### src/rtl/riscy_pkg.sv
// Shared types and encodings for the multicycle RISC-V controller: FSM states,
// opcode constants and the datapath mux / ALU control encodings.
package riscy_pkg;

  typedef enum logic [3:0] {
    FETCH, DECODE, MEMADR, MEMREAD, MEMWB, MEMWRITE,
    EXECR, EXECI, ALUWB, JAL, BRANCH, LUI
  } state_t;

  localparam logic [6:0] OP_LOAD   = 7'b0000011;
  localparam logic [6:0] OP_STORE  = 7'b0100011;
  localparam logic [6:0] OP_RTYPE  = 7'b0110011;
  localparam logic [6:0] OP_ITYPE  = 7'b0010011;
  localparam logic [6:0] OP_JAL    = 7'b1101111;
  localparam logic [6:0] OP_BRANCH = 7'b1100011;
  localparam logic [6:0] OP_LUI    = 7'b0110111;

  // ALUControl is {sub/arith bit, funct3}; ADD and SUB/CMP are the fixed points.
  localparam logic [3:0] ALU_ADD = 4'h0;
  localparam logic [3:0] ALU_SUB = 4'h8;

  localparam logic [1:0] IMM_I  = 2'b00;
  localparam logic [1:0] IMM_S  = 2'b01;
  localparam logic [1:0] IMM_BU = 2'b10;
  localparam logic [1:0] IMM_J  = 2'b11;

  localparam logic [1:0] RES_ALUOUT    = 2'b00;
  localparam logic [1:0] RES_DATA      = 2'b01;
  localparam logic [1:0] RES_ALURESULT = 2'b10;

  localparam logic [1:0] SRCA_PC    = 2'b00;
  localparam logic [1:0] SRCA_OLDPC = 2'b01;
  localparam logic [1:0] SRCA_RS1   = 2'b10;

  localparam logic [1:0] SRCB_RS2  = 2'b00;
  localparam logic [1:0] SRCB_IMM  = 2'b01;
  localparam logic [1:0] SRCB_FOUR = 2'b10;

  function automatic logic [1:0] immsrc_of(input logic [6:0] op);
    case (op)
      OP_STORE:          return IMM_S;
      OP_BRANCH, OP_LUI: return IMM_BU;
      OP_JAL:            return IMM_J;
      default:           return IMM_I;
    endcase
  endfunction

endpackage

### src/rtl/mc_control_aludec.sv
// ALU operation decoder for register and immediate arithmetic instructions.
// Shifts-right with funct7 set select the arithmetic variant in I-type too.
module aludec
  import riscy_pkg::*;
(
  input  logic [6:0] op,
  input  logic [2:0] funct3,
  input  logic       funct7,
  output logic [3:0] alucontrol
);

  // NOTE: every combinational output gets a default first so no path leaves it unassigned (no latch).
  always_comb begin
    alucontrol = {1'b0, funct3};
    if (op == OP_RTYPE || funct3 == 3'b101) alucontrol = {funct7, funct3};
  end

endmodule

### src/rtl/mc_control.sv
// Multicycle RISC-V control FSM with branch-condition logic.
// Define MC_CONTROL_MEMWAIT_EN to stall FETCH/MEMREAD/MEMWRITE until mem_ready.
module mc_control
  import riscy_pkg::*;
(
  input  logic       clk,
  input  logic       rst_n,
  input  logic [6:0] op,
  input  logic [2:0] funct3,
  input  logic       funct7,
  input  logic [3:0] flags,
  input  logic       mem_ready,
  output logic       PCWrite,
  output logic       AdrSrc,
  output logic       MemWrite,
  output logic       IRWrite,
  output logic       RegWrite,
  output logic [1:0] ResultSrc,
  output logic [1:0] ALUSrcA,
  output logic [1:0] ALUSrcB,
  output logic [1:0] ImmSrc,
  output logic [3:0] ALUControl,
  output logic       illegal
);

  state_t     state_q, state_d;
  logic       pc_w, mem_w, ir_w, reg_w, ill;
  logic       mem_go, taken;
  logic [3:0] alu_dec;

`ifdef MC_CONTROL_MEMWAIT_EN
  assign mem_go = mem_ready;
`else
  wire unused_mem_ready = mem_ready;
  assign mem_go = 1'b1;
`endif

  aludec u_aludec (
    .op         (op),
    .funct3     (funct3),
    .funct7     (funct7),
    .alucontrol (alu_dec)
  );

  // flags = {N, Z, C, V}
  always_comb begin
    taken = 1'b0;
    case (funct3)
      3'b000:  taken = flags[2];
      3'b001:  taken = !flags[2];
      3'b100:  taken = flags[3] ^ flags[0];
      3'b101:  taken = !(flags[3] ^ flags[0]);
      3'b110:  taken = !flags[1];
      3'b111:  taken = flags[1];
      default: taken = 1'b0;
    endcase
  end

  // NOTE: state registers use non-blocking assignment so every flop samples pre-edge values.
  always_ff @(posedge clk or negedge rst_n) begin
    if (!rst_n) state_q <= FETCH;
    else        state_q <= state_d;
  end

  always_comb begin
    state_d    = state_q;
    pc_w       = 1'b0;
    mem_w      = 1'b0;
    ir_w       = 1'b0;
    reg_w      = 1'b0;
    ill        = 1'b0;
    AdrSrc     = 1'b0;
    ResultSrc  = RES_ALUOUT;
    ALUSrcA    = SRCA_PC;
    ALUSrcB    = SRCB_RS2;
    ALUControl = ALU_ADD;
    unique case (state_q)
      FETCH: begin
        ResultSrc = RES_ALURESULT;
        ALUSrcB   = SRCB_FOUR;
        ir_w      = mem_go;
        pc_w      = mem_go;
        if (mem_go) state_d = DECODE;
      end
      DECODE: begin
        ALUSrcA = SRCA_OLDPC;
        ALUSrcB = SRCB_IMM;
        case (op)
          OP_LOAD, OP_STORE: state_d = MEMADR;
          OP_RTYPE:          state_d = EXECR;
          OP_ITYPE:          state_d = EXECI;
          OP_JAL:            state_d = JAL;
          OP_BRANCH:         state_d = BRANCH;
          OP_LUI:            state_d = LUI;
          default: begin
            ill     = 1'b1;
            state_d = FETCH;
          end
        endcase
      end
      MEMADR: begin
        ALUSrcA = SRCA_RS1;
        ALUSrcB = SRCB_IMM;
        state_d = (op == OP_LOAD) ? MEMREAD : MEMWRITE;
      end
      MEMREAD: begin
        AdrSrc = 1'b1;
        if (mem_go) state_d = MEMWB;
      end
      MEMWB: begin
        ResultSrc = RES_DATA;
        reg_w     = 1'b1;
        state_d   = FETCH;
      end
      MEMWRITE: begin
        AdrSrc = 1'b1;
        mem_w  = mem_go;
        if (mem_go) state_d = FETCH;
      end
      EXECR: begin
        ALUSrcA    = SRCA_RS1;
        ALUControl = alu_dec;
        state_d    = ALUWB;
      end
      EXECI: begin
        ALUSrcA    = SRCA_RS1;
        ALUSrcB    = SRCB_IMM;
        ALUControl = alu_dec;
        state_d    = ALUWB;
      end
      ALUWB: begin
        reg_w   = 1'b1;
        state_d = FETCH;
      end
      JAL: begin
        ALUSrcA = SRCA_OLDPC;
        ALUSrcB = SRCB_FOUR;
        pc_w    = 1'b1;
        state_d = ALUWB;
      end
      BRANCH: begin
        ALUSrcA    = SRCA_RS1;
        ALUControl = ALU_SUB;
        pc_w       = taken;
        state_d    = FETCH;
      end
      LUI: begin
        ALUSrcA = SRCA_RS1;
        ALUSrcB = SRCB_IMM;
        state_d = ALUWB;
      end
      default: state_d = FETCH;
    endcase
  end

  // Enables are masked while reset is held so FETCH's writes cannot fire during reset.
  assign PCWrite  = pc_w  & rst_n;
  assign MemWrite = mem_w & rst_n;
  assign IRWrite  = ir_w  & rst_n;
  assign RegWrite = reg_w & rst_n;
  assign illegal  = ill   & rst_n;
  assign ImmSrc   = immsrc_of(op);

endmodule

### config.mk
export PLATFORM = ihp-sg13g2
export DESIGN_NAME = mc_control
export DESIGN_NICKNAME = d
export VERILOG_FILES = /design/src/rtl/riscy_pkg.sv /design/src/rtl/mc_control_aludec.sv /design/src/rtl/mc_control.sv
export SDC_FILE = /design/constraint.sdc
export NUM_CORES = 1
export LEC_CHECK = 0
export ABC_AREA = 1
export BUFFER_PORTS_ARGS = -buffer_cell sg13g2_buf_1
export CORE_AREA = 18 18 81 84
export CTS_BUF_LIST = sg13g2_buf_8
export DETAILED_ROUTE_END_ITERATION = 8
export DIE_AREA = 0 0 99 102
export RECOVER_POWER = 50
export SLEW_MARGIN = 20
export SYNTH_ARGS = -nofsm -noshare
export SYNTH_HDL_FRONTEND = slang
export SYNTH_SLANG_ARGS = --single-unit
### constraint.sdc
create_clock -name clk -period 0.8 [get_ports clk]
set_input_delay 0.08 -clock clk [delete_from_list [all_inputs] [get_ports clk]]
set_output_delay 0.08 -clock clk [all_outputs]
set_load 0.02 [all_outputs]
# --- Yosys cells after proc, flatten, opt, wreduce, memory -nomap -nowiden ---
# Index checks and enable logic that the tools add are counted.
# Widths: inputs -> output; s select.
op_classes:
  n_bitwise: 6
  mul: 0
  n_shift: 0
  reduce_logical: 17
  n_div: 0
  n_addsub: 0
  eq_ne: 23
  n_lt_le_gt_ge: 0
  n_mux: 17
ops:
  columns: ["cell", "n"]
  rows:
  - ["$pmux 4 s6", 1]
  - ["$eq 7x6->1 const B", 3]
  - ["$pmux 4 s5", 1]
  - ["$eq 4x3->1 const B", 4]
  - ["$eq 4x4->1 const B", 4]
  - ["$eq 7x7->1 const B", 2]
  - ["$reduce_or 2->1", 7]
  - ["$eq 3x3->1 const B", 4]
  - ["$pmux 2 s2", 3]
  - ["$eq 4x2->1 const B", 2]
  - ["$pmux 4 s2", 1]
  - ["$reduce_or 4->1", 2]
  - ["$eq 7x2->1 const B", 1]
  - ["$eq 7x5->1 const B", 1]
  - ["$reduce_or 7->1", 1]
  - ["$mux 1", 6]
  - ["$pmux 1 s6", 1]
  - ["$pmux 2 s3", 1]
  - ["$and 1x1->1", 5]
  - ["$reduce_or 5->1", 1]
  - ["$eq 4x1->1 const B", 1]
  - ["$logic_not 4->1", 1]
  - ["$mux 4", 1]
  - ["$eq 3x1->1 const B", 1]
  - ["6 further kinds", 8]
totals:
  in_bits: 18
  n_memories: 0
  wordCells: 64
  latchBits: 0
  rom_bits: 0
  regBits: 4
  ram_bits: 0

# --- Logic depth before layout (Yosys ltp) ---
depth:
  depth_word: 5
  ltp_mapped: 9

# --- By module ---
# Synthesis repeated with hierarchy kept, for this count alone.
hier_totals:
  cells_unflattened: 111
  hier_area_um2: 1101.3
by_module_without_submodules:
  columns: ["module", "n_inst", "cells_per_inst", "area_each_um2"]
  rows:
  - ["mc_control", 1, 98, 968.9]
  - ["aludec", 1, 13, 132.5]

# --- Worst setup path before layout ---
# No wires, ideal clock.
synth_path:
  path_kind: "register to output"
  start: "register state_q[0]"
  end: "output illegal"
  t_required_ns: 0.720
  arrival_ns: 0.953
  path_stages_with_launch: 7
  setup_slack_ns: -0.233
  path_buffers: 0
  path_cell_list: "dfrbpq_1 inv_2 nor3_1 nand2_1 inv_1 nand3_1 nor2_1"
synth_via:
  elab_chain_cells: 3
synth_rtl:
  columns: ["element", "line_no", "rtl"]
  rows:
  - ["start: declaration", "mc_control.sv:26", "state_t state_q, state_d;"]
  - ["start signal: assignment", "mc_control.sv:62", "else state_q <= state_d;"]
  - ["$eq 4x1->1", "mc_control.sv:77", "unique case (state_q)"]
  - ["$mux 1", "mc_control.sv:77", null]
  - ["$and 1x1->1", "mc_control.sv:161", "assign illegal = ill & rst_n;"]
  - ["end: declaration", "mc_control.sv:23", "output logic illegal"]
# No other way between the ends.

# --- Worst setup path after layout ---
layout_path:
  start: "register state_q[2]"
  end: "output ALUSrcB[0]"
layout_via:
  elab_chain_cells: 3
  word_cells_on_any_way: 9
layout_rtl:
  columns: ["element", "line_no", "rtl"]
  rows:
  - ["$eq 4x1->1 (tied with other cells)", "mc_control.sv:77", null]
  - ["$reduce_or 4->1 (no line) / $reduce_or 2->1 (equally long branches)", null, null]
  - ["$pmux 2 s2 *", "mc_control.sv:77", null]
  - ["end: declaration", "mc_control.sv:20", "output logic [1:0] ALUSrcB,"]
# Mark *: on every way between the ends. The rest lies on a longest branch, timed or not.

==> metrics.txt <==
# TYPE chip_impl_metric gauge
chip_impl_metric{name="holdWs",unit="ns"} 0.255
chip_impl_metric{name="fin_cells",unit=""} 186
chip_impl_metric{name="grtUsageTotal",unit="%"} 4.45
chip_impl_info{name="cp_slowest_cell",value="dfrbpq_2"} 1
chip_impl_metric{name="worst_slew_pin_slew",unit="ns"} 0.157
chip_impl_metric{name="clk_pin_slew_worst_paths",unit="ns"} 0.02
chip_impl_info{name="critPathKind",value="flip-flop to output port"} 1
chip_impl_info{name="synth_flop_cell",value="dfrbpq_1"} 1
chip_impl_metric{name="synth-seq-cells",unit=""} 4
chip_impl_metric{name="core-area",unit="sq mm"} 0.00401
chip_impl_metric{name="placed_cells_incl_taps",unit=""} 171
chip_impl_info{name="max_flop_register",value="state_q"} 1
chip_impl_metric{name="final.period_utilization",unit="%"} 123
chip_impl_info{name="failing_checks",value="setup timing"} 1
chip_impl_metric{name="maxCapViolations",unit=""} 0
chip_impl_metric{name="fin_total_pwr",unit="W"} 0.00155
chip_impl_metric{name="p_per_area",unit="mW/mm^2"} 851
chip_impl_metric{name="port_buffers",unit=""} 34
chip_impl_metric{name="finClkSkew",unit="ns"} 0.000593
chip_impl_info{name="synth.most_common_cell",value="inv_1"} 1
chip_impl_metric{name="clock_path_buffers",unit=""} 2
chip_impl_info{name="synthTopCellsByCount",value="20 x inv_1, 17 x nand2_1, 16 x nor2_1"} 1
chip_impl_metric{name="wirelength",unit="mm"} 3.20
chip_impl_metric{name="worst-endpoint-required",unit="ns"} 0.72
chip_impl_metric{name="wire_per_inst",unit="um"} 17.2
chip_impl_metric{name="htree_levels",unit=""} 1
chip_impl_metric{name="sequentialPowerShare",unit="%"} 22.9
chip_impl_metric{name="fin_crit",unit="ns"} 0.985
chip_impl_metric{name="cellInternalPower",unit="W"} 0.00101
chip_impl_metric{name="floorplan.die.width",unit="um"} 99
chip_impl_metric{name="finalSetupViolations",unit=""} 20
chip_impl_info{name="critical_path.most_common_cell",value="buf_2"} 1
chip_impl_metric{name="hpwl",unit="mm"} 2.62
chip_impl_metric{name="finalHoldViolCount",unit=""} 0
chip_impl_metric{name="drc",unit=""} 0
chip_impl_info{name="timing.critical_path.cells",value="inv_1 -> nor2_2 -> buf_2 -> nor2_1 -> nand3b_1 -> a21oi_2 -> buf_2"} 1
chip_impl_metric{name="syn2layout_area_growth",unit="%"} 85.2
chip_impl_metric{name="post_synth_num_cell_types",unit=""} 19
chip_impl_metric{name="cp_max_fo",unit=""} 4
chip_impl_metric{name="sw_frac_of_total",unit="%"} 34.8
chip_impl_metric{name="fmax",unit="GHz"} 1.02
chip_impl_metric{name="vias_per_cell",unit=""} 4.65
chip_impl_metric{name="layout-drive-gt1-share",unit="%"} 34.9
chip_impl_metric{name="yosys_warnings",unit=""} 1
chip_impl_metric{name="fanout_violations",unit=""} 0
chip_impl_metric{name="synthDominantCellAreaShare",unit="%"} 20.0
chip_impl_info{name="run_status",value="complete, but fails checks"} 1
chip_impl_metric{name="share_clk_of_total_power",unit="%"} 22.6
chip_impl_info{name="cell_type_with_the_largest_total_area_after_synthesis",value="dfrbpq_1"} 1
chip_impl_metric{name="antenna_found_initial",unit=""} 0
chip_impl_metric{name="gp_congestion",unit=""} 0.559
chip_impl_metric{name="net_count_synth",unit=""} 120
chip_impl_metric{name="dieArea",unit="sq mm"} 0.0101
chip_impl_info{name="setup.worst_path.start_class",value="flip-flop"} 1
chip_impl_metric{name="die_height",unit="um"} 102
chip_impl_metric{name="n_antenna_cell",unit=""} 0
chip_impl_metric{name="number_of_global_route_vias_before_repair",unit=""} 901
chip_impl_metric{name="route.vias.total",unit=""} 864
chip_impl_metric{name="route.antenna.remaining_nets",unit=""} 0
chip_impl_metric{name="final_critical_path_setup_slack",unit="ns"} -0.185
chip_impl_metric{name="power.leakage",unit="nW"} 146
chip_impl_metric{name="maximum_number_of_pins_on_one_net_before_global_route_repair",unit=""} 7
chip_impl_info{name="holdCritPathClass",value="input port to flip-flop"} 1
chip_impl_metric{name="power.combinational.fraction",unit="%"} 54.5
chip_impl_metric{name="dr.first_iter.drc_count",unit=""} 41
chip_impl_info{name="cts_root_buf",value="buf_8"} 1
chip_impl_metric{name="post_synth_inst_count",unit=""} 102
chip_impl_metric{name="worst_path_arrival_time",unit="ns"} 0.90
chip_impl_metric{name="nNetsFinal",unit=""} 206
chip_impl_info{name="biggestRegsByFlops",value="state_q x4"} 1
chip_impl_info{name="worstSetupEndpointType",value="output port"} 1
chip_impl_info{name="cts_tree",value="built"} 1
chip_impl_metric{name="cts_buffers",unit=""} 3
chip_impl_metric{name="synth.cell_area",unit="sq um"} 982
chip_impl_metric{name="final_global_route_overflow_total",unit=""} 0
chip_impl_metric{name="max_reg_flops",unit=""} 4
chip_impl_metric{name="start_util",unit="%"} 24.5
chip_impl_metric{name="switching_power",unit="W"} 0.000538
chip_impl_metric{name="floorplan.rows",unit=""} 17
chip_impl_info{name="synth_top_cells_by_area",value="dfrbpq_1 20%, nand3_1 14%, nand2_1 13%"} 1
chip_impl_metric{name="irDropWorstVdd",unit="V"} 0.00709
chip_impl_metric{name="timing.max_slew.rel_slack",unit="%"} 93.7
chip_impl_metric{name="fillerInstances",unit=""} 265
chip_impl_metric{name="register_area_share_after_synthesis",unit="%"} 20.0
chip_impl_metric{name="slowest_delay",unit="ns"} 0.19
chip_impl_metric{name="wire_length_of_the_first_global_routing_pass",unit="mm"} 5.06
chip_impl_info{name="grt_setup_unrepaired",value="true"} 1
chip_impl_metric{name="insertion_delay",unit="ns"} 0.12
chip_impl_metric{name="tapcells_inserted",unit=""} 0
chip_impl_metric{name="cts.sinks",unit=""} 4
chip_impl_metric{name="synth.avg_cell_area",unit="sq um"} 9.62
chip_impl_metric{name="detail_route.first_pass.iterations",unit=""} 4
chip_impl_metric{name="design.portCount",unit=""} 36
chip_impl_metric{name="timing_max_transition_violations_final",unit=""} 0
chip_impl_metric{name="cts.hold.buffers_added",unit=""} 0
metrics by stage:
stage | setup WS [ns] | setup TNS [ns] | utilization [%] | area [sq um]
6_report | -0.185 | -1.65 | 45.3 | 1820
5_1_grt | -0.263 | -2.91 | 45.3 | 1820
4_1_cts | -0.151 | -1.38 | 43.0 | 1730
3_5_place_dp | -0.0507 | -0.459 | 38.2 | 1530
3_3_place_gp | -0.0292 | -0.119 | 38.2 | 1530
2_1_floorplan | -0.0564 | -0.113 | - | 1030
metal layers:
layer,GRT usage (%),wire length (um),up-vias
Metal4,0,56,0
Metal2,12.1,1960,357
Metal3,6.32,1180,14
Metal5,0,0,-
Metal1,-,-,493
timing repair:
| item | in CTS | in global routing |
|---|---|---|
| setup endpoints to repair | 17 | 21 |
| setup buffers | 8 | 4 |
| pin swaps | 5 | 7 |
| cloned | 0 | 0 |
| gates resized for setup | 24 | 12 |
placed cells by master (no fill, tap or decap), drive strengths merged, types with 2 or more instances in the layout:
cell / count
nor2b: 2
nor2: 18
buf: 84
inv: 24
dfrbpq: 4
nor3: 5
a21oi: 3
nand2: 20
o21ai: 7
nand3: 15
cell families after synthesis:
| kind of cell | after synthesis | synth area share [%] |
|---|---|---|
| simple gates | 63 | 54.7 |
| buf+inv | 24 | 14.4 |
| compound gates | 11 | 10.9 |
| flops | 4 | 20.0 |
worst paths after layout:
kind,startpoint,endpoint,slack [ns],depth (start not counted)
max,state_q[2],ALUSrcB[0],-0.18,7
min,op[4],state_q[0],0.25,4
max reg2reg,state_q[2],state_q[1],-0.07,7
min reg2reg,state_q[2],state_q[3],0.46,4
max in group asynchronous,rst_n,state_q[1],0.46,2
min in group asynchronous,rst_n,state_q[2],0.32,2
layout make-up:
class	instances	area (sq um)	share of cell area, %
Multi-Input combinational cell	74	713	39.2
Inverter	24	154	8.48
Timing Repair Buffer	81	677	37.2
Clock buffer	3	70.8	3.89
Sequential cell	4	203	11.2
critical path, delay by kind of cell (launching register included):
family | cells | cell delay (ns)
simple gates | 3 | 0.25
buf+inv | 3 | 0.24
flops | 1 | 0.19
compound gates | 1 | 0.09
power by group through the flow:
| stage | combinational [W] | clock [W] | sequential (W) |
|---|---|---|---|
| detailed placement | 0.000629 | 0 | 0.000356 |
| global route | 0.000920 | 0.000370 | 0.000358 |
| floorplan | 0.000346 | 0 | 0.000363 |
| CTS | 0.000730 | 0.000353 | 0.000354 |
| finish | 0.000843 | 0.000350 | 0.000354 |
| global placement | 0.000621 | 0 | 0.000354 |
No activity file was read; power rests on OpenSTA's default activity.
